Note: the PDK is modified. The flow below ran on ASAP7 with modified .lib files, in which the cells' delays, pin capacitances and power were randomly rescaled. The results are therefore not those of the original ASAP7. The other PDK files (.lef, .gds, wire RC) are unchanged.

## config.mk

```make
export PLATFORM = asap7
export DESIGN_NAME = mem_dma_master
export DESIGN_NICKNAME = d
export VERILOG_FILES = /design/src/rtl/cobra_bus_pkg.sv /design/src/rtl/mem_dma_master.sv
export SDC_FILE = /design/constraint.sdc
export NUM_CORES = 1
export LEC_CHECK = 0
export ABC_AREA = 1
export BC_NLDM_LIB_FILES = /design/modified/asap7sc7p5t_AO_RVT_FF_nldm_211120.lib /design/modified/asap7sc7p5t_INVBUF_RVT_FF_nldm_220122.lib /design/modified/asap7sc7p5t_OA_RVT_FF_nldm_211120.lib /design/modified/asap7sc7p5t_SIMPLE_RVT_FF_nldm_211120.lib /design/modified/asap7sc7p5t_SEQ_RVT_FF_nldm_220123.lib
export BUFFER_PORTS_ARGS = -buffer_cell BUFx2_ASAP7_75t_R
export CAP_MARGIN = 15
export CORE_ASPECT_RATIO = 0.7
export CORE_MARGIN = 2
export CORE_UTILIZATION = 52
export CORNER = BC
export DETAILED_ROUTE_END_ITERATION = 8
export PLACE_DENSITY = 0.76
export REMOVE_ABC_BUFFERS = 1
export SETUP_SLACK_MARGIN = 30.0
export SLEW_MARGIN = 20
export SYNTH_ARGS = -nofsm -noshare
export SYNTH_HDL_FRONTEND = slang
export SYNTH_SLANG_ARGS = --single-unit
```

## constraint.sdc

```tcl
# times in ps, capacitances in fF
create_clock -name clk -period 270 [get_ports clk]
set_input_delay 40.5 -clock clk [delete_from_list [all_inputs] [get_ports clk]]
set_output_delay 40.5 -clock clk [all_outputs]
set_load 2 [all_outputs]
```

## src/rtl/cobra_bus_pkg.sv

```systemverilog
// Shared definitions for Cobra1 memory-port bus initiators.
//   ROM_BASE_DEF / ROM_SIZE_DEF : default write-protected ROM window [base, base+size)
//   dma_state_t                 : DMA master FSM states (3-bit encoding)
//   in_rom_window()             : true when an address falls inside the ROM window
package cobra_bus_pkg;

  localparam logic [15:0] ROM_BASE_DEF = 16'hC000;
  localparam logic [15:0] ROM_SIZE_DEF = 16'h0800;

  typedef enum logic [2:0] {
    S_IDLE = 3'd0,
    S_REQ  = 3'd1,
    S_RD   = 3'd2,
    S_WR   = 3'd3,
    S_DONE = 3'd4
  } dma_state_t;

  // Compared in 17 bits so a window ending exactly at 64 KiB does not wrap.
  function automatic logic in_rom_window(input logic [15:0] addr,
                                         input logic [15:0] base = ROM_BASE_DEF,
                                         input logic [15:0] size = ROM_SIZE_DEF);
    logic [16:0] a;
    logic [16:0] lo;
    logic [16:0] hi;
    a  = {1'b0, addr};
    lo = {1'b0, base};
    hi = lo + {1'b0, size};
    return (a >= lo) && (a < hi);
  endfunction

endpackage

```

## src/rtl/mem_dma_master.sv

```systemverilog
// Block-copy bus initiator for the Cobra1 64 KiB memory port.
// Requests the bus from the CPU, then copies len bytes from src to dst in
// ascending order at two cycles per byte (one read cycle, one write cycle).
// Writes landing in the ROM window are suppressed here and flagged on rom_skip.
// Ports:
//   clk, reset_n          clock, synchronous active-low reset
//   start, src, dst, len  transfer request and its parameters (latched in IDLE)
//   abort                 finish the current byte, then stop
//   busy, done, rom_skip  status: busy span, 1-cycle done pulse, sticky ROM-skip flag
//   bus_req, bus_ack      bus ownership handshake with the CPU
//   mem_*                 CPU-style memory port (registered strobes)
module mem_dma_master
  import cobra_bus_pkg::*;
#(
  parameter logic [15:0] ROM_BASE = ROM_BASE_DEF,
  parameter logic [15:0] ROM_SIZE = ROM_SIZE_DEF
) (
  input  logic        clk,
  input  logic        reset_n,
  input  logic        start,
  input  logic [15:0] src,
  input  logic [15:0] dst,
  input  logic [15:0] len,
  input  logic        abort,
  output logic        busy,
  output logic        done,
  output logic        rom_skip,
  output logic        bus_req,
  input  logic        bus_ack,
  output logic [15:0] mem_addr,
  output logic [7:0]  mem_wdata,
  input  logic [7:0]  mem_rdata,
  output logic        mem_mreq,
  output logic        mem_rd,
  output logic        mem_wr
);

  dma_state_t  state_q, state_d;
  logic [15:0] src_q, src_d;
  logic [15:0] dst_q, dst_d;
  logic [15:0] cnt_q, cnt_d;
  logic [7:0]  buf_q, buf_d;
  logic        rom_skip_q, rom_skip_d;

  logic        busy_q, busy_d;
  logic        done_q, done_d;
  logic        bus_req_q, bus_req_d;
  logic        mreq_q, mreq_d;
  logic        rd_q, rd_d;
  logic        wr_q, wr_d;
  logic [15:0] addr_q, addr_d;
  logic [7:0]  wdata_q, wdata_d;

  always_ff @(posedge clk) begin
    if (!reset_n) begin
      state_q    <= S_IDLE;
      src_q      <= '0;
      dst_q      <= '0;
      cnt_q      <= '0;
      buf_q      <= '0;
      rom_skip_q <= 1'b0;
      busy_q     <= 1'b0;
      done_q     <= 1'b0;
      bus_req_q  <= 1'b0;
      mreq_q     <= 1'b0;
      rd_q       <= 1'b0;
      wr_q       <= 1'b0;
      addr_q     <= '0;
      wdata_q    <= '0;
    end else begin
      state_q    <= state_d;
      src_q      <= src_d;
      dst_q      <= dst_d;
      cnt_q      <= cnt_d;
      buf_q      <= buf_d;
      rom_skip_q <= rom_skip_d;
      busy_q     <= busy_d;
      done_q     <= done_d;
      bus_req_q  <= bus_req_d;
      mreq_q     <= mreq_d;
      rd_q       <= rd_d;
      wr_q       <= wr_d;
      addr_q     <= addr_d;
      wdata_q    <= wdata_d;
    end
  end

  always_comb begin
    state_d    = state_q;
    src_d      = src_q;
    dst_d      = dst_q;
    cnt_d      = cnt_q;
    buf_d      = buf_q;
    rom_skip_d = rom_skip_q;

    unique case (state_q)
      S_IDLE: begin
        if (start) begin
          src_d      = src;
          dst_d      = dst;
          cnt_d      = len;
          rom_skip_d = 1'b0;
          state_d    = (len == 16'd0) ? S_DONE : S_REQ;
        end
      end
      S_REQ: begin
        if (abort)        state_d = S_DONE;
        else if (bus_ack) state_d = S_RD;
      end
      S_RD: begin
        buf_d   = mem_rdata;
        state_d = S_WR;
      end
      S_WR: begin
        if (in_rom_window(dst_q, ROM_BASE, ROM_SIZE)) rom_skip_d = 1'b1;
        src_d   = src_q + 16'd1;
        dst_d   = dst_q + 16'd1;
        cnt_d   = cnt_q - 16'd1;
        state_d = ((cnt_d == 16'd0) || abort) ? S_DONE : S_RD;
      end
      S_DONE: state_d = S_IDLE;
      default: state_d = S_IDLE;
    endcase

    // Outputs are registered: decode them from the state being entered so the
    // strobes line up with the state they belong to.
    busy_d    = (state_d != S_IDLE);
    done_d    = (state_d == S_DONE);
    bus_req_d = (state_d == S_REQ) || (state_d == S_RD) || (state_d == S_WR);
    mreq_d    = 1'b0;
    rd_d      = 1'b0;
    wr_d      = 1'b0;
    addr_d    = '0;
    wdata_d   = '0;
    if (state_d == S_RD) begin
      mreq_d = 1'b1;
      rd_d   = 1'b1;
      addr_d = src_d;
    end else if (state_d == S_WR) begin
      addr_d  = dst_d;
      wdata_d = buf_d;
      // Protected bytes still take their write slot, just without strobes.
      if (!in_rom_window(dst_d, ROM_BASE, ROM_SIZE)) begin
        mreq_d = 1'b1;
        wr_d   = 1'b1;
      end
    end
  end

  assign busy      = busy_q;
  assign done      = done_q;
  assign rom_skip  = rom_skip_q;
  assign bus_req   = bus_req_q;
  assign mem_mreq  = mreq_q;
  assign mem_rd    = rd_q;
  assign mem_wr    = wr_q;
  assign mem_addr  = addr_q;
  assign mem_wdata = wdata_q;

endmodule

```

## asap7_excerpts/config.mk

```make
# Excerpt of asap7/config.mk
# A value set with ?= is a default, which the design's own settings replace.
export DONT_USE_CELLS          = *x1p*_ASAP7* *xp*_ASAP7*
export DONT_USE_CELLS          += SDF* ICG*
export IO_PLACER_H             ?= M4
export IO_PLACER_V             ?= M5
export MIN_ROUTING_LAYER       ?= M2
export MIN_CLK_ROUTING_LAYER   ?= M4
export MAX_ROUTING_LAYER       ?= M7
```

## asap7_excerpts/tech.lef

```lef
# Excerpt of asap7/lef/asap7_tech_1x_201209.lef
LAYER M2
  TYPE ROUTING ;
  DIRECTION HORIZONTAL ;
  WIDTH 0.018 ;
  PITCH 0.045 0.036 ;
END M2
LAYER M3
  TYPE ROUTING ;
  DIRECTION VERTICAL ;
  PITCH 0.036 ;
  WIDTH 0.018 ;
END M3
LAYER M4
  TYPE ROUTING ;
  DIRECTION HORIZONTAL ;
  PITCH 0.048 ;
  WIDTH 0.024 ;
END M4
LAYER M5
  TYPE ROUTING ;
  DIRECTION VERTICAL ;
  PITCH 0.048 ;
  WIDTH 0.024 ;
END M5
LAYER M6
  TYPE ROUTING ;
  DIRECTION HORIZONTAL ;
  PITCH 0.064 ;
  WIDTH 0.032 ;
END M6
LAYER M7
  TYPE ROUTING ;
  DIRECTION VERTICAL ;
  PITCH 0.064 ;
  WIDTH 0.032 ;
  TYPE ROUTING ;
  DIRECTION VERTICAL ;
END M7
# Excerpt of asap7/lef/asap7sc7p5t_28_R_1x_220121a.lef
SITE asap7sc7p5t
  CLASS CORE ;
  SIZE 0.054 BY 0.270 ;
END asap7sc7p5t
```

## asap7_excerpts/setRC.tcl

```tcl
# Excerpt of asap7/setRC.tcl
# Resistance in kohm and capacitance in fF, per um of wire. Final timing uses extracted values instead.
set_layer_rc -layer M2 -resistance 4.62311E-02 -capacitance 1.84542E-01
set_layer_rc -layer M3 -resistance 3.63251E-02 -capacitance 1.53955E-01
set_layer_rc -layer M4 -resistance 2.03083E-02 -capacitance 1.89434E-01
set_layer_rc -layer M5 -resistance 1.93005E-02 -capacitance 1.71593E-01
set_layer_rc -layer M6 -resistance 1.18619E-02 -capacitance 1.76146E-01
set_layer_rc -layer M7 -resistance 1.25311E-02 -capacitance 1.47030E-01
set_wire_rc -signal -resistance 3.23151E-02 -capacitance 1.73323E-01
set_wire_rc -clock -resistance 5.13971E-02 -capacitance 1.44549E-01
```

## asap7_excerpts/modified/cells.lib

```liberty
/* Modified .lib (not the original ASAP7 values) */
/* Excerpt of the modified library that the flow read. Cells: for some kinds of gate, the type with
   the most instances after synthesis of run 1. Some cells of the worst setup path after synthesis
   of run 1 are included. Delay tables are given for some arcs of that path, cut to the rows and
   columns near its slews and loads. The other tables are samples, cut to their first index points.
   All files have the units and conditions of the first. Other cells, attributes and tables are
   omitted. */
/* /design/modified/asap7sc7p5t_AO_RVT_FF_nldm_211120.lib (modified) */
library (asap7sc7p5t_AO_RVT_FF_nldm_211120) {
  delay_model : table_lookup;
  capacitive_load_unit (1,ff);
  leakage_power_unit : "1pW";
  time_unit : "1ps";
  voltage_unit : "1V";
  input_threshold_pct_fall : 50;
  input_threshold_pct_rise : 50;
  nom_voltage : 0.77;
  output_threshold_pct_fall : 50;
  output_threshold_pct_rise : 50;
  slew_lower_threshold_pct_fall : 10;
  slew_lower_threshold_pct_rise : 10;
  slew_upper_threshold_pct_fall : 90;
  slew_upper_threshold_pct_rise : 90;
  lu_table_template (delay_template_7x7_x1) {
    variable_1 : input_net_transition;
    variable_2 : total_output_net_capacitance;
  }
  cell (AO21x1_ASAP7_75t_R) {
    area : 0.08748;
    leakage_power () {
      value : 122.202;
    }
    pin (Y) {
      direction : output;
      function : "(A1 * A2) + (B)";
      max_capacitance : 46.08;
      timing () {
        related_pin : "A1";
        timing_sense : positive_unate;
        timing_type : combinational;
        cell_rise (delay_template_7x7_x1) {
          index_1 ("5, 10, 20");
          index_2 ("0.72, 1.44");
          values ( \
            "18.9505, 22.4464", \
            "20.2998, 23.8015", \
            "22.5339, 26.0996" \
          );
        }
      }
    }
    pin (A1) {
      direction : input;
      capacitance : 0.688209;
    }
    pin (A2) {
      direction : input;
      capacitance : 0.703932;
    }
    pin (B) {
      direction : input;
      capacitance : 0.704254;
    }
  }
}
/* /design/modified/asap7sc7p5t_INVBUF_RVT_FF_nldm_220122.lib (modified) */
library (asap7sc7p5t_INVBUF_RVT_FF_nldm_211120) {
  lu_table_template (delay_template_7x7_x1) {
    variable_1 : input_net_transition;
    variable_2 : total_output_net_capacitance;
  }
  cell (BUFx12f_ASAP7_75t_R) {
    area : 0.26244;
    pin (Y) {
      direction : output;
      function : "A";
      max_capacitance : 368.64;
      timing () {
        related_pin : "A";
        timing_sense : positive_unate;
        timing_type : combinational;
        cell_rise (delay_template_7x7_x1) {
          index_1 ("20, 40");
          index_2 ("11.52, 23.04, 46.08");
          values ( \
            "17.655, 20.8807, 26.7487", \
            "21.0962, 24.3763, 30.2871" \
          );
        }
      }
    }
    pin (A) {
      direction : input;
      capacitance : 2.31556;
    }
  }
  cell (BUFx2_ASAP7_75t_R) {
    area : 0.0729;
    leakage_power () {
      value : 140.036;
    }
    pin (Y) {
      direction : output;
      function : "A";
      max_capacitance : 92.16;
    }
    pin (A) {
      direction : input;
      capacitance : 0.513567;
    }
  }
  cell (INVx1_ASAP7_75t_R) {
    area : 0.04374;
    leakage_power () {
      value : 72.7341;
    }
    pin (Y) {
      direction : output;
      function : "!A";
      max_capacitance : 46.08;
      timing () {
        related_pin : "A";
        timing_sense : negative_unate;
        timing_type : combinational;
        cell_rise (delay_template_7x7_x1) {
          index_1 ("5, 10, 20");
          index_2 ("0.72, 1.44");
          values ( \
            "7.87653, 10.8715", \
            "10.118, 13.4218", \
            "13.2901, 17.6785" \
          );
        }
      }
    }
    pin (A) {
      direction : input;
      capacitance : 0.827296;
    }
  }
}
/* /design/modified/asap7sc7p5t_OA_RVT_FF_nldm_211120.lib (modified) */
library (asap7sc7p5t_OA_RVT_FF_nldm_211120) {
  lu_table_template (delay_template_7x7_x1) {
    variable_1 : input_net_transition;
    variable_2 : total_output_net_capacitance;
  }
  cell (OA21x2_ASAP7_75t_R) {
    area : 0.10206;
    leakage_power () {
      value : 304.27;
    }
    pin (Y) {
      direction : output;
      function : "(A1 * B) + (A2 * B)";
      max_capacitance : 92.16;
      timing () {
        related_pin : "A1";
        timing_sense : positive_unate;
        timing_type : combinational;
        cell_rise (delay_template_7x7_x1) {
          index_1 ("5, 10, 20");
          index_2 ("1.44, 2.88");
          values ( \
            "24.4592, 28.4166", \
            "26.7446, 30.703", \
            "31.1265, 35.0441" \
          );
        }
      }
    }
    pin (A1) {
      direction : input;
      capacitance : 0.754396;
    }
    pin (A2) {
      direction : input;
      capacitance : 0.791158;
    }
    pin (B) {
      direction : input;
      capacitance : 0.776312;
    }
  }
}
/* /design/modified/asap7sc7p5t_SIMPLE_RVT_FF_nldm_211120.lib (modified) */
library (asap7sc7p5t_SIMPLE_RVT_FF_nldm_250407) {
  lu_table_template (delay_template_7x7) {
    variable_1 : input_net_transition;
    variable_2 : total_output_net_capacitance;
  }
  power_lut_template (power_template_7x7) {
    variable_1 : input_transition_time;
    variable_2 : total_output_net_capacitance;
  }
  cell (AND3x1_ASAP7_75t_R) {
    area : 0.08748;
    cell_leakage_power : 130.899;
    leakage_power () {
      value : 130.899;
    }
    pin (Y) {
      direction : output;
      function : "(A * B * C)";
      max_capacitance : 46.08;
      timing () {
        related_pin : "A";
        timing_sense : positive_unate;
        timing_type : combinational;
        cell_rise (delay_template_7x7) {
          index_1 ("5, 10");
          index_2 ("0.72, 1.44, 2.88");
          values ( \
            "18.5999, 21.6229, 26.7847", \
            "20.0827, 23.0889, 28.2428" \
          );
        }
      }
    }
    pin (A) {
      direction : input;
      capacitance : 0.653322;
    }
    pin (B) {
      direction : input;
      capacitance : 0.612447;
    }
    pin (C) {
      direction : input;
      capacitance : 0.645417;
    }
  }
  cell (NAND2x1_ASAP7_75t_R) {
    area : 0.08748;
    cell_leakage_power : 99.311;
    leakage_power () {
      value : 99.311;
    }
    pin (Y) {
      direction : output;
      function : "(!A) + (!B)";
      max_capacitance : 46.08;
      timing () {
        related_pin : "B";
        timing_sense : negative_unate;
        timing_type : combinational;
        cell_rise (delay_template_7x7) {
          index_1 ("10, 20");
          index_2 ("0.72, 1.44");
          values ( \
            "8.35014, 10.6105", \
            "10.7494, 13.7388" \
          );
        }
      }
      internal_power () {
        related_pin : "B";
        rise_power (power_template_7x7) {
          index_1 ("5, 10");
          index_2 ("0.72, 1.44, 2.88");
          values ( \
            "0.227913, 0.249183, 0.268644", \
            "0.20787, 0.226324, 0.247788" \
          );
        }
      }
    }
    pin (A) {
      direction : input;
      capacitance : 0.895553;
    }
    pin (B) {
      direction : input;
      capacitance : 0.896856;
    }
  }
  cell (NAND2x2_ASAP7_75t_R) {
    area : 0.1458;
    pin (Y) {
      direction : output;
      function : "(!A) + (!B)";
      max_capacitance : 92.16;
      timing () {
        related_pin : "B";
        timing_sense : negative_unate;
        timing_type : combinational;
        cell_fall (delay_template_7x7) {
          index_1 ("10, 20, 40");
          index_2 ("1.44, 2.88");
          values ( \
            "6.78037, 8.76089", \
            "8.20034, 10.8153", \
            "9.80673, 13.3006" \
          );
        }
      }
    }
    pin (A) {
      direction : input;
      capacitance : 1.74224;
    }
    pin (B) {
      direction : input;
      capacitance : 1.84406;
    }
  }
  cell (NOR2x1_ASAP7_75t_R) {
    area : 0.08748;
    cell_leakage_power : 119.728;
    leakage_power () {
      value : 119.728;
    }
    pin (Y) {
      direction : output;
      function : "(!A * !B)";
      max_capacitance : 46.08;
      timing () {
        related_pin : "B";
        timing_sense : negative_unate;
        timing_type : combinational;
        cell_fall (delay_template_7x7) {
          index_1 ("10, 20, 40");
          index_2 ("1.44, 2.88");
          values ( \
            "9.34449, 12.9566", \
            "11.7693, 16.0786", \
            "14.9524, 20.6076" \
          );
        }
      }
      internal_power () {
        related_pin : "B";
        rise_power (power_template_7x7) {
          index_1 ("5, 10, 20");
          index_2 ("0.72, 1.44");
          values ( \
            "0.384633, 0.393522", \
            "0.37475, 0.382122", \
            "0.373004, 0.376744" \
          );
        }
      }
    }
    pin (A) {
      direction : input;
      capacitance : 1.03497;
    }
    pin (B) {
      direction : input;
      capacitance : 1.04898;
    }
  }
  cell (NOR2x2_ASAP7_75t_R) {
    area : 0.1458;
    pin (Y) {
      direction : output;
      function : "(!A * !B)";
      max_capacitance : 92.16;
      timing () {
        related_pin : "A";
        timing_sense : negative_unate;
        timing_type : combinational;
        cell_fall (delay_template_7x7) {
          index_1 ("10, 20, 40");
          index_2 ("2.88, 5.76, 11.52, 23.04");
          values ( \
            "10.5724, 14.1595, 21.1707, 35.0622", \
            "13.4106, 17.3945, 24.4579, 38.3651", \
            "17.3128, 22.482, 30.8903, 45.0282" \
          );
        }
      }
    }
    pin (A) {
      direction : input;
      capacitance : 2.00289;
    }
    pin (B) {
      direction : input;
      capacitance : 2.11525;
    }
  }
  cell (NOR3x1_ASAP7_75t_R) {
    area : 0.16038;
    pin (Y) {
      direction : output;
      function : "(!A * !B * !C)";
      max_capacitance : 46.08;
      timing () {
        related_pin : "C";
        timing_sense : negative_unate;
        timing_type : combinational;
        cell_fall (delay_template_7x7) {
          index_1 ("5, 10, 20");
          index_2 ("2.88, 5.76, 11.52");
          values ( \
            "15.3563, 22.463, 36.4213", \
            "16.9225, 24.049, 38.0168", \
            "20.1668, 27.3224, 41.3029" \
          );
        }
      }
    }
    pin (A) {
      direction : input;
      capacitance : 1.36347;
    }
    pin (B) {
      direction : input;
      capacitance : 1.32667;
    }
    pin (C) {
      direction : input;
      capacitance : 1.28934;
    }
  }
  cell (OR4x1_ASAP7_75t_R) {
    area : 0.10206;
    cell_leakage_power : 133.166;
    leakage_power () {
      value : 133.166;
    }
    pin (Y) {
      direction : output;
      function : "(A) + (B) + (C) + (D)";
      max_capacitance : 46.08;
      timing () {
        related_pin : "A";
        timing_sense : positive_unate;
        timing_type : combinational;
        cell_rise (delay_template_7x7) {
          index_1 ("5, 10, 20");
          index_2 ("0.72, 1.44, 2.88");
          values ( \
            "10.9753, 13.2414, 17.4913", \
            "12.5435, 14.8123, 19.0747", \
            "14.7052, 17.0193, 21.3179" \
          );
        }
      }
    }
    pin (A) {
      direction : input;
      capacitance : 0.571529;
    }
    pin (B) {
      direction : input;
      capacitance : 0.533871;
    }
    pin (C) {
      direction : input;
      capacitance : 0.532731;
    }
    pin (D) {
      direction : input;
      capacitance : 0.548485;
    }
  }
  cell (XOR2x2_ASAP7_75t_R) {
    area : 0.16038;
    cell_leakage_power : 261.815;
    leakage_power () {
      value : 261.815;
    }
    pin (Y) {
      direction : output;
      function : "(A * !B) + (!A * B)";
      max_capacitance : 92.16;
      timing () {
        related_pin : "A";
        timing_sense : non_unate;
        timing_type : combinational;
        cell_rise (delay_template_7x7) {
          index_1 ("5, 10, 20");
          index_2 ("1.44, 2.88");
          values ( \
            "38.9617, 43.3222", \
            "41.4366, 45.804", \
            "45.7408, 50.1119" \
          );
        }
      }
    }
    pin (A) {
      direction : input;
      capacitance : 1.22487;
    }
    pin (B) {
      direction : input;
      capacitance : 1.33054;
    }
  }
}
/* /design/modified/asap7sc7p5t_SEQ_RVT_FF_nldm_220123.lib (modified) */
library (asap7sc7p5t_SEQ_RVT_FF_nldm_220123) {
  lu_table_template (delay_template_7x7) {
    variable_1 : input_net_transition;
    variable_2 : total_output_net_capacitance;
  }
  power_lut_template (passive_power_template_7x1) {
    variable_1 : input_transition_time;
  }
  cell (DFFHQNx1_ASAP7_75t_R) {
    area : 0.2916;
    leakage_power () {
      value : 352.633;
    }
    pin (QN) {
      direction : output;
      function : "IQN";
      max_capacitance : 46.08;
      timing () {
        related_pin : "CLK";
        timing_sense : non_unate;
        timing_type : rising_edge;
        cell_fall (delay_template_7x7) {
          index_1 ("5, 10");
          index_2 ("2.88, 5.76");
          values ( \
            "62.3483, 75.6382", \
            "64.6425, 77.931" \
          );
        }
      }
    }
    pin (CLK) {
      direction : input;
      capacitance : 0.54811;
      internal_power () {
        when : "(!D * !QN)";
        fall_power (passive_power_template_7x1) {
          index_1 ("5, 10, 20");
          values ( \
            "0.773734, 0.767489, 0.76193" \
          );
        }
      }
    }
    pin (D) {
      direction : input;
      capacitance : 0.652417;
    }
    ff (IQN,IQNN) {
      clocked_on : "CLK";
      next_state : "!D";
    }
  }
}
```

The following results are with the modified .lib, not the original.
The excerpt's cells in the synthesized netlist of run 1
instances and area
  library cell      count  total area (µm²)
  NAND2x1           95     8.311
  INVx1             93     4.068
  DFFHQNx1          81     23.620
  NOR2x1            73     6.386
  OA21x2            31     3.164
  AND3x1            31     2.712
  NAND2x2           28     4.082
  BUFx2             22     1.604
  AO21x1            17     1.487
  OR4x1             8      0.816
  NOR3x1            7      1.123
  NOR2x2            6      0.875
  XOR2x2            5      0.802
  BUFx12f           1      0.262
  other types (23)  120    13.836
  all cells         618    73.148

Worst setup path after synthesis of run 1, arc by arc
Ideal clock, no wire load.

start of the path
  path kind = flip-flop to flip-flop
  clock arrival at the launching flip-flop = 0.0 ps

arc by arc
  library cell  pins       edge in and out  slew at the input (ps)  fanout  load (fF)  cell delay (ps)  output arrival (ps)
  DFFHQNx1      CLK -> QN  rise -> fall     0.0                     4       5.41       71.7             71.7
  NAND2x2       B -> Y     fall -> rise     54.9                    3       4.62       24.9             96.7
  NOR2x2        A -> Y     rise -> fall     29.9                    6       9.88       25.4             122.1
  NAND3x2       A -> Y     fall -> rise     33.5                    4       4.88       22.3             144.4
  NOR2x1        B -> Y     rise -> fall     28.4                    2       1.84       14.5             158.8
  NOR2x1        B -> Y     fall -> rise     19.3                    1       1.00       10.4             169.2
  NOR2x1        A -> Y     rise -> fall     14.0                    2       1.94       13.0             182.2
  NAND2x1       B -> Y     fall -> rise     15.7                    1       1.24       11.6             193.9
  NOR3x1        C -> Y     rise -> fall     14.0                    2       3.01       18.5             212.4
  NOR2x2        B -> Y     fall -> rise     24.8                    1       2.12       11.6             224.0
  NOR2x2        B -> Y     rise -> fall     14.9                    3       4.06       12.3             236.2
  NOR2x2        B -> Y     fall -> rise     17.9                    8       8.58       20.1             256.4
  BUFx12f       A -> Y     rise -> rise     31.7                    10      18.41      21.6             278.0
  NAND2x2       B -> Y     rise -> fall     15.0                    1       1.84       8.1              286.1
  NAND2x2       B -> Y     fall -> rise     10.3                    1       0.65       7.3              293.4

at the end point
  data arrival time = 293.4 ps
  required time = 246.9 ps
  slack = -46.5 ps

The following results are with the modified .lib, not the original.
==> metrics.yaml, run 1 <==
run_status:
  status: "finished, violations left"
  violations: "setup timing"
timing:
  fmax_mhz: 3413
  timing.final.crit_share_pct: 108.5
  setup_viol: 25
  skew_ps: 3.806
  fin_crit_ps: 293.0
  slew_viol_final: 0
  hold_viol_final: 0
  rsz0062_at_grt: "yes"
  hold_ws_ps: 5.167
  max_slew_margin_pct: 69.62
  tightest_slew_ps: 97.23
  fin_ws_ps: -22.99
clock_network:
  clock-sinks: 81
  clk_latency_ps: 48
  cts_tree: "built"
  cts_max_path_buffers: 2
  tritoncts.num_buffers: 9
  cts-root-buf: "BUFx4"
  clkSlewWorstSetupHoldPaths_ps: 20
  htreeDepth: 3
route:
  wl_m2_um: 704
  vias: 6041
  wl_um: 1816
  drc: 0
  firstDrtPassIters: 4
  first_iter_violations: 119
  ant_nets: 0
  vias_per_cell: 6.489
  wl_per_cell_um: 1.951
  wl_m4_um: 230
  wl_m3_um: 818
logic_synthesis:
  synth_warnings: 1
  syn_area_um2: 73.15
  async_flop_share_pct: 0
  synth_cell_types: 37
  synth_cells: 618
  syn_area_per_cell_um2: 0.1184
  synth_ff_type: "DFFHQNx1"
  ys_ff_latch: 81
  yosysSeqAreaShare_pct: 32.29
finish:
  drive_gt1_share_pct: 48.08
  syn_to_final_growth_pct: 34.80
  n_antenna_cell: 0
  multiInputGateArea_um2: 43.71
  nNetsFinal: 915
  seq_area_um2: 23.62
  final_cells: 931
  fillers: 679
global_route:
  grt_overflow: 0
  grt_max_degree: 18
  grt_use_total_pct: 8.645
  grt_pass1_vias: 5687
  grt_pass1_wl_um: 2831
die:
  die_width_um: 18.18
  pin_count: 92
  std_cell_rows: 36
  start_util_pct: 53.40
  fp.coreArea_um2: 137.0
  design.die.area_um2: 253.1
  die_y_um: 13.92
power_and_ir_drop:
  p_per_area_mw_per_mm2: 12060
  ir_drop_mv: 3.635
  p_leak_nw: 132.1
  finalPower_w: 0.001189
setup_path:
  worstSetupPathType: "flop to flop"
  crit_path_top_delay_cell: "DFFHQNx1"
  setup.worst_path.end_class: "flop"
  crit_required_ps: 303
  critPathArrivalTime_ps: 326
  cp_cell_sequence: "NAND2x2, BUFx3, NOR2x2, NAND2x2, NAND2x1, NAND2x1, NOR3x1, NAND3x1, NOR3x1, NOR2x2, NOR2x2, NOR2x2, BUFx6f, NAND2x2, NAND2x2"
  crit_fanout: 7
  cpPeakStageDelay_ps: 67
  critPathBufInv: 2
  crit_family: "simple AND/OR/NAND/NOR gates"
  start_kind: "flop"
min_path:
  hold_path.class: "input port to flop"
placed_design:
  place.gp.congestion: 0.5825
  place_inst: 856
  hpwl_um: 1374
  io_buffers: 91
flow_run:
  maxCapViolCount: 0
==> through the flow <==
| stage | setup slack [ps] | instance area [um^2] | utilization, % | TNS, ps |
|---|---|---|---|---|
| 2_1_floorplan | -167.2 | 70.70 | - | -8505 |
| 3_3_place_gp | -20.65 | 89.08 | 65.03 | -374.6 |
| 3_5_place_dp | -27.43 | 89.08 | 65.03 | -509.9 |
| 4_1_cts | -20.30 | 97.06 | 70.85 | -346.7 |
| 5_1_grt | -33.11 | 98.60 | 71.98 | -685.6 |
| 6_report | -22.99 | 98.60 | 71.98 | -421.2 |
==> placed cells by master, fill, tap and decap left out, types with 3 or more instances in the layout <==
| master | count |
|---|---|
| NOR2x1 | 67 |
| XOR2x2 | 5 |
| AO32x1 | 13 |
| NAND2x1 | 87 |
| OA21x2 | 31 |
| NAND2x2 | 36 |
| AO22x2 | 7 |
| AOI21x1 | 8 |
| BUFx2 | 99 |
| INVx1 | 90 |
| BUFx6f | 27 |
| NAND3x2 | 3 |
| OAI21x1 | 12 |
| INVx3 | 4 |
| BUFx12f | 3 |
| AO221x1 | 4 |
| AO21x1 | 17 |
| DFFHQNx1 | 81 |
| NOR3x1 | 7 |
| AND2x2 | 28 |
| INVx2 | 10 |
| BUFx4 | 10 |
| BUFx3 | 123 |
| OR2x2 | 5 |
| AND3x1 | 30 |
| NAND3x1 | 8 |
| NOR2x2 | 12 |
| AO22x1 | 3 |
| OA211x2 | 3 |
| OR4x1 | 8 |
==> registers in the layout, summed over array words and instances (netlist names) <==
register and flops:
src_q 16, mem_mreq 1, mem_rd 1, rom_skip 1
mem_wr 1, state_q 3, cnt_q 16, busy 1
bus_req 1, mem_wdata 8, dst_q 16, mem_addr 16
==> final timing paths <==
check / startpoint / slack [ps] / to / cells after the start
worst max-delay path: cnt_q[1] / -23 / mem_addr[14] / 15
worst min-delay path: len[2] / 5 / cnt_q[2] / 3
worst max register to register: cnt_q[1] / -23 / mem_addr[14] / 15
worst min register to register: dst_q[15] / 72 / dst_q[15] / 3
==> per-layer routing <==
metal	global-route usage [%]	up-vias	part of all wire (%)
M7	0	-	0
M6	0	0	0
M5	2.076	2	3.4
M4	3.328	59	13
M3	16.51	410	45
M2	20.23	3141	39
M1	-	2429	-
==> worst reg2reg max path, delay by kind of cell, from the launching register on <==
| family | cells | stage delay [ps] |
|---|---|---|
| flops | 1 | 67 |
| simple gates | 13 | 174 |
| buf+inv | 2 | 38 |
==> logic make-up after synthesis <==
logic type / after synthesis / share of synthesized area (%)
and+or+nand+nor: 298 / 40.76
AOI/OAI and AO/OA: 104 / 16.05
buffers and inverters: 129 / 9.567
DFF: 81 / 32.29
xor gates and xnor gates: 6 / 1.335
==> area by class of cell <==
| class | count | area share, % |
|---|---|---|
| clock buffers | 12 | 1.508 |
| clock inverters | 4 | 0.2662 |
| inverters | 101 | 4.702 |
| multi-input cells | 408 | 44.33 |
| flip-flops and latches | 81 | 23.95 |
| well taps | 72 | 2.129 |
| repair buffers | 253 | 23.11 |
==> synth_stat cells (all sizes together) (6+ instances only) <==
| cell | number | area share (%) |
|---|---|---|
| OAI21 | 12 | 1.9 |
| OR4 | 8 | 1.1 |
| BUF | 28 | 3.3 |
| AND3 | 31 | 3.7 |
| DFFHQN | 81 | 32 |
| NOR3 | 7 | 1.5 |
| OA21 | 31 | 4.3 |
| AND2 | 30 | 3.6 |
| AOI21 | 8 | 1.3 |
| AO21 | 17 | 2.0 |
| NOR2 | 79 | 9.9 |
| XOR2 | 6 | 1.3 |
| AO32 | 13 | 2.1 |
| INV | 101 | 6.2 |
| NAND3 | 11 | 2.8 |
| NAND2 | 123 | 17 |
| AO22 | 10 | 1.8 |
==> timing repair <==
action,CTS,global route
setup endpoints to repair,66,70
hold buffers,8,0
resized for setup,57,10
pin swaps,62,35
cloned,2,0
hold endpoints to repair,8,0
setup buffers,36,13
==> power by group <==
part | leakage [nW] | switching [W] | total, W | internal, W
logic | 98.9 | 0.000204 | 0.000376 | 0.000172
clock network | 2.32 | 0.000170 | 0.000281 | 0.000111
registers | 31.0 | 0.0000174 | 0.000532 | 0.000514
Power figures use the tool's default switching activity.
==> run 2: changes to the inputs <==
--- a/config.mk
+++ b/config.mk
@@ -12,7 +12,7 @@
 export CORE_ASPECT_RATIO = 0.7
-export CORE_MARGIN = 2
-export CORE_UTILIZATION = 52
+export CORE_MARGIN = 0.75
+export CORE_UTILIZATION = 58
 export CORNER = BC
 export DETAILED_ROUTE_END_ITERATION = 8
-export PLACE_DENSITY = 0.76
+export PLACE_DENSITY = 0.81
 export REMOVE_ABC_BUFFERS = 1
==> constraint.sdc (replaced) <==
# times in ps, capacitances in fF
create_clock -name clk -period 310 [get_ports clk]
set_input_delay 46.5 -clock clk [delete_from_list [all_inputs] [get_ports clk]]
set_output_delay 46.5 -clock clk [all_outputs]
set_load 10 [all_outputs]
The following results are with the modified .lib, not the original.
==> run 2 against run 1 <==
Effect of this change:
- the run now ends clean
- power decreased by 15%
- sequential share of layout area is 2.7 points higher
- clock power is 11% lower
- worst hold slack worse by 3.5 ps
- utilization grew 0.28 points
- worst setup slack gained 31 ps
==> metrics.yaml, run 2 (synthesis results as in run 1) <==
route:
  wl_um: 1545  # -15%
  drc: 0  # unchanged
  wl_per_cell_um: 1.841  # -5.6%
  vias_per_cell: 6.795  # +4.7%
  firstDrtPassIters: 4  # unchanged
  vias: 5701  # -5.6%
  ant_nets: 0  # unchanged
  first_iter_violations: 97  # -18%
finish:
  n_antenna_cell: 0  # unchanged
  final_common_cell: "BUFx2"
  syn_to_final_growth_pct: 21.45
  nNetsFinal: 827  # -9.6%
  drive_gt1_share_pct: 40.08  # -8.0 points
  mostFrequentLayoutCells: "BUFx2 (96), NAND2x1 (92), INVx1 (91), DFFHQNx1 (80), NOR2x1 (72)"
  fin_util_pct: 72.26  # +0.28 points
  final_cells: 839  # -9.9%
timing:
  tns_ps: 0  # +421.2 ps
  rsz0062_at_grt: "yes"
  fin_crit_ps: 302.2  # +9.230 ps
  timing.final.crit_share_pct: 97.49  # -11 points
  hold_viol_final: 0  # unchanged
  skew_ps: 3.922  # +0.1155 ps
  hold_ws_ps: 1.709  # -3.458 ps
  fmax_mhz: 3309  # -3.1%
  setup_viol: 0  # -100%
  tightest_slew_ps: 88.63  # -8.593 ps
  max_slew_margin_pct: 72.30  # +2.7 points
  slew_viol_final: 0  # unchanged
die:
  die_width_um: 14.92  # -18%
  start_util_pct: 59.50  # +6.1 points
  die_y_um: 10.90  # -22%
  pin_count: 92  # unchanged
  std_cell_rows: 34  # -5.6%
  design.die.area_um2: 162.6  # -36%
  fp.coreArea_um2: 122.9  # -10%
placed_design:
  place.gp.congestion: 0.5843  # +0.31%
  hpwl_um: 1108  # -19%
  io_buffers: 91  # unchanged
  place_inst: 784  # -8.4%
power_and_ir_drop:
  swShare_pct: 34.44  # +1.5 points
  p_per_area_mw_per_mm2: 11330  # -6.0%
  switchingPower_w: 0.0003465  # -11%
  pwr-share-comb_pct: 28.9  # -2.7 points
  intPower_w: 0.0006596  # -17%
  finalPower_w: 0.001006  # -15%
  clockPowerShare_pct: 24.7  # +1.1 points
  ir_drop_mv: 4.512  # +24%
  power_frac_seq_pct: 46.4  # +1.7 points
  p_leak_nw: 112.2  # -15%
global_route:
  grt_pass1_wl_um: 2463  # -13%
  grt_pass1_vias: 5351  # -5.9%
  grt_use_total_pct: 11.63  # +3.0 points
  grt_overflow: 0  # unchanged
  grt_max_degree: 47  # +29
clock_network:
  clkSlewWorstSetupHoldPaths_ps: 20  # about the same
  tritoncts.num_buffers: 9  # unchanged
  cts-root-buf: "BUFx4"
  htreeDepth: 3  # unchanged
  cts_tree: "built"
  cts_max_path_buffers: 2  # unchanged
  clk_latency_ps: 48  # about the same
  clock-sinks: 81  # unchanged
setup_path:
  cp_cell_sequence: "NAND2x2, NOR2x2, BUFx6f, NAND3x2, BUFx3, NAND2x1, NOR2x1, NAND3x1, NOR3x1, NOR2x2, NOR2x2, NOR2x2, BUFx6f, NAND2x2, NAND2x2"
  worstSetupPathType: "flop to flop"
  cpMostUsedCell: "NOR2x2"
  crit_fanout: 7  # unchanged
  setup.worst_path.end_class: "flop"
  crit_path_top_delay_cell: "DFFHQNx1"
  start_kind: "flop"
  cpPeakStageDelay_ps: 70  # +2 ps
  critPathLaunch: "cnt_q[1]"
  crit_required_ps: 343  # +39 ps
  r2r_start: "cnt_q[1]"
  critPathArrivalTime_ps: 335  # +9 ps
  reg2regPathDepth: 15  # unchanged
min_path:
  worstHoldPathCells: 2  # -1
  hold_path.class: "input port to flop"
  hold_path_startpoint: "mem_rdata[5]"
flow_run:
  maxCapViolCount: 0  # unchanged
run_status:
  status: "complete, no violations"
-- run 2: worst max-delay path: cells and delay by family, from the launching register on --
kind | cells | cell delay (ps)
DFF | 1 | 70
and+or+nand+nor | 12 | 158
buffers and inverters | 3 | 50
-- run 2: through the flow --
stage | setup slack [ps] | cell area [um^2]
finish | 7.780 | 88.84
global route | 1.683 | 88.84
CTS | 15.94 | 87.12
detailed placement | 2.710 | 82.73
global placement | 8.577 | 82.73
floorplan | -145.9 | 70.70
-- run 2: final cells by class --
| cell class | count | area, um^2 |
|---|---|---|
| inverter | 101 | 4.593 |
| sequential | 81 | 23.63 |
| fill | 624 | 34.10 |
| timing repair buffer | 165 | 13.82 |
| multi-input combinational | 408 | 43.04 |
| tap | 68 | 1.983 |
| clock inverter | 5 | 0.3791 |
| clock buffer | 11 | 1.385 |
-- run 2: power by group through the flow --
stage | registers [W] | clock network, W | logic, W
floorplan | 0.000486 | 0 | 0.000187
global placement | 0.000483 | 0 | 0.000250
detailed placement | 0.000483 | 0 | 0.000253
CTS | 0.000466 | 0.000250 | 0.000277
global route | 0.000468 | 0.000262 | 0.000303
finish | 0.000467 | 0.000249 | 0.000291
-- run 2: path summary, 6_finish.rpt --
path         slack [ps]            to
max                   8  mem_addr[13]
min                   2  mem_wdata[5]
max reg2reg           8  mem_addr[13]
min reg2reg          74     dst_q[15]
-- run 2: repair_timing --
action | 4_1_cts | 5_1_grt
endpoints found under the hold margin | 0 | 4
pin swaps | 23 | 17
cloned | 1 | 0
resized for setup | 10 | 7
hold buffers | 0 | 4
setup endpoints to repair | 25 | 28
setup buffers | 24 | 10
-- run 2: routing by layer --
metal  vias to the layer above  share of wire (%)  routed length, um  track usage, %
M7                           -                  0                  0               0
M6                           0                  0                  0               0
M5                           0                2.6                 40           2.499
M4                          66                 13                203           2.827
M3                         453                 46                714           22.78
M2                        2931                 38                587           28.28
M1                        2251                  -                  -               -
==> run 3: changes to the inputs <==
GPL_ROUTABILITY_DRIVEN = 0   (was not set)
PLACE_DENSITY = 0.83   (was 0.81)
SETUP_SLACK_MARGIN = not set   (was 30.0)
The following results are with the modified .lib, not the original.
==> run 3 against run 2 <==
Effect of this change:
- cell area decreased by 2.2%
- critical path depth shrank 2
- wire length shrank 1.3%
- sequential cell count stayed put
- largest cell class unchanged
- largest power group unchanged
==> metrics.yaml, run 3 (synthesis results as in run 1) <==
die:
  die_width_um: 14.92  # unchanged
  fp.coreArea_um2: 122.9  # unchanged
  die_y_um: 10.90  # unchanged
  pin_count: 92  # unchanged
  std_cell_rows: 34  # unchanged
  design.die.area_um2: 162.6  # unchanged
  start_util_pct: 59.50  # unchanged
timing:
  skew_ps: 3.665  # -0.2566 ps
  max_slew_margin_pct: 77.82  # +5.5 points
  slew_viol_final: 0  # unchanged
  timing.final.crit_share_pct: 99.83  # +2.3 points
  setup_viol: 0  # unchanged
  hold_ws_ps: 2.875  # +1.166 ps
  fin_crit_ps: 309.5  # +7.246 ps
  tns_ps: 0  # unchanged
  hold_viol_final: 0  # unchanged
  fmax_mhz: 3231  # -2.3%
  fin_ws_ps: 0.5340  # -7.246 ps
  tightest_slew_ps: 70.98  # -17.65 ps
  rsz0062_at_grt: "yes"
finish:
  nNetsFinal: 814  # -1.6%
  mostFrequentLayoutCells: "BUFx2 (98), NAND2x1 (94), INVx1 (92), DFFHQNx1 (80), NOR2x1 (73)"
  drive_gt1_share_pct: 38.39  # -1.7 points
  fillers: 605  # -3.0%
  multiInputGateArea_um2: 42.73  # -0.71%
  seq_area_um2: 23.63  # unchanged
  syn_to_final_growth_pct: 18.78
  fin_util_pct: 70.67  # -1.6 points
  n_antenna_cell: 0  # unchanged
  final_common_cell: "BUFx2"
setup_path:
  setup.worst_path.end: "mem_addr[4]"
  rr_endpoint: "mem_addr[4]"
  path_depth: 13  # -2
  worstSetupPathType: "flop to flop"
  crit_fanout: 9  # +2
  setup.worst_path.end_class: "flop"
  reg2regPathDepth: 13  # -2
  r2r_setup_slack_ps: 0.5  # -7 ps
  crit_path_top_delay_cell: "DFFHQNx2"
  critPathBufInv: 2  # -1
  critPathLaunch: "cnt_q[3]"
  critPathArrivalTime_ps: 345  # +10 ps
  crit_required_ps: 346  # +3 ps
  r2r_start: "cnt_q[3]"
  cpMostUsedCell: "NOR2x2"
  cp_cell_sequence: "NAND2x2, NOR2x2, BUFx3, NAND2x2, XOR2x1, NAND3x1, NOR3x1, NOR2x2, NOR2x2, NOR2x2, BUFx4f, NAND2x1, NAND2x1"
  cpPeakStageDelay_ps: 77  # +7 ps
  start_kind: "flop"
  crit_family: "simple AND/OR/NAND/NOR gates"
clock_network:
  htreeDepth: 3  # unchanged
  clk_latency_ps: 49  # about the same
  clkSlewWorstSetupHoldPaths_ps: 20  # about the same
  cts-root-buf: "BUFx4"
  cts_tree: "built"
  tritoncts.num_buffers: 9  # unchanged
  clock-sinks: 81  # unchanged
  cts_max_path_buffers: 2  # unchanged
global_route:
  grt_overflow: 0  # unchanged
  grt_pass1_vias: 5265  # -1.6%
  grt_pass1_wl_um: 2426  # -1.5%
  grt_use_total_pct: 11.44  # -0.19 points
  grt_max_degree: 47  # unchanged
placed_design:
  dp_slack_ps: -0.9754  # -3.686 ps
  io_buffers: 91  # unchanged
  hpwl_um: 1129  # +1.9%
min_path:
  hold_path.class: "input port to flop"
route:
  firstDrtPassIters: 4  # unchanged
  vias_per_cell: 6.666  # -1.9%
  drc: 0  # unchanged
  ant_nets: 0  # unchanged
  wl_per_cell_um: 1.846  # +0.26%
  wl_um: 1525  # -1.3%
  vias: 5506  # -3.4%
  first_iter_violations: 156  # +61%
flow_run:
  maxCapViolCount: 0  # unchanged
power_and_ir_drop:
  p_leak_nw: 109.0  # -2.9%
  p_per_area_mw_per_mm2: 11310  # -0.16%
  ir_drop_mv: 3.666  # -19%
run_status:
  status: "complete, no violations"
## run 3: area by class of cell
cell class,instances,share of cell area [%]
Clock buffer,10,1.426
Clock inverter,6,0.4867
Inverter,101,5.253
Multi-Input combinational cell,408,49.19
Sequential cell,81,27.20
Tap cell,68,2.282
Timing Repair Buffer,152,14.16
## run 3: per-stage QoR
stage          total power [W]  std cells  area, um^2
3_3_place_gp         0.0007308        784       82.61
6_report             0.0009825        826       86.88
3_5_place_dp         0.0007347        784       82.61
5_1_grt               0.001009        826       86.88
4_1_cts              0.0009632        802       84.46
2_1_floorplan        0.0006736        590       70.70
## run 3: report_power, final
group	leakage (nW)	total [W]	switching [W]	internal, W
Clock	2.25	0.000241	0.000156	0.0000850
Sequential	31.1	0.000467	0.0000192	0.000448
Combinational	75.7	0.000274	0.000167	0.000107
Total	109	0.000982	0.000342	0.000640
## run 3: worst min-delay path by stage
stage	startpoint	endpoint	slack (ps)	cells after the start
after floorplan	mem_rdata[0]	mem_wdata[0]	44	1
after detailed placement	mem_rdata[6]	mem_wdata[6]	56	2
final	mem_rdata[0]	mem_wdata[0]	3	2
after global placement	mem_rdata[6]	mem_wdata[6]	56	2
after CTS	mem_rdata[2]	mem_wdata[2]	0.2	2
after global routing	mem_rdata[0]	mem_wdata[0]	0.7	2
## run 3: routing by layer
metal | vias up | track usage (%) | routed length, um
M7 | - | 0 | 0
M6 | 0 | 0 | 0
M5 | 0 | 2.346 | 37
M4 | 62 | 3.891 | 196
M3 | 405 | 21.74 | 710
M2 | 2809 | 27.70 | 581
M1 | 2230 | - | -
## run 3: worst reg2reg max path, delay by kind of cell (launching register included)
| kind | cells | stage delay (ps) |
|---|---|---|
| xor+xnor | 1 | 37 |
| simple gates | 10 | 143 |
| buf+inv | 2 | 41 |
| flops | 1 | 77 |
## run 3: what timing repair did
item,in CTS,in global routing
hold buffers,1,6
endpoints found under the setup margin,2,19
pin swaps,1,18
gates resized for setup,1,5
hold endpoints to repair,1,6
setup buffers,1,18
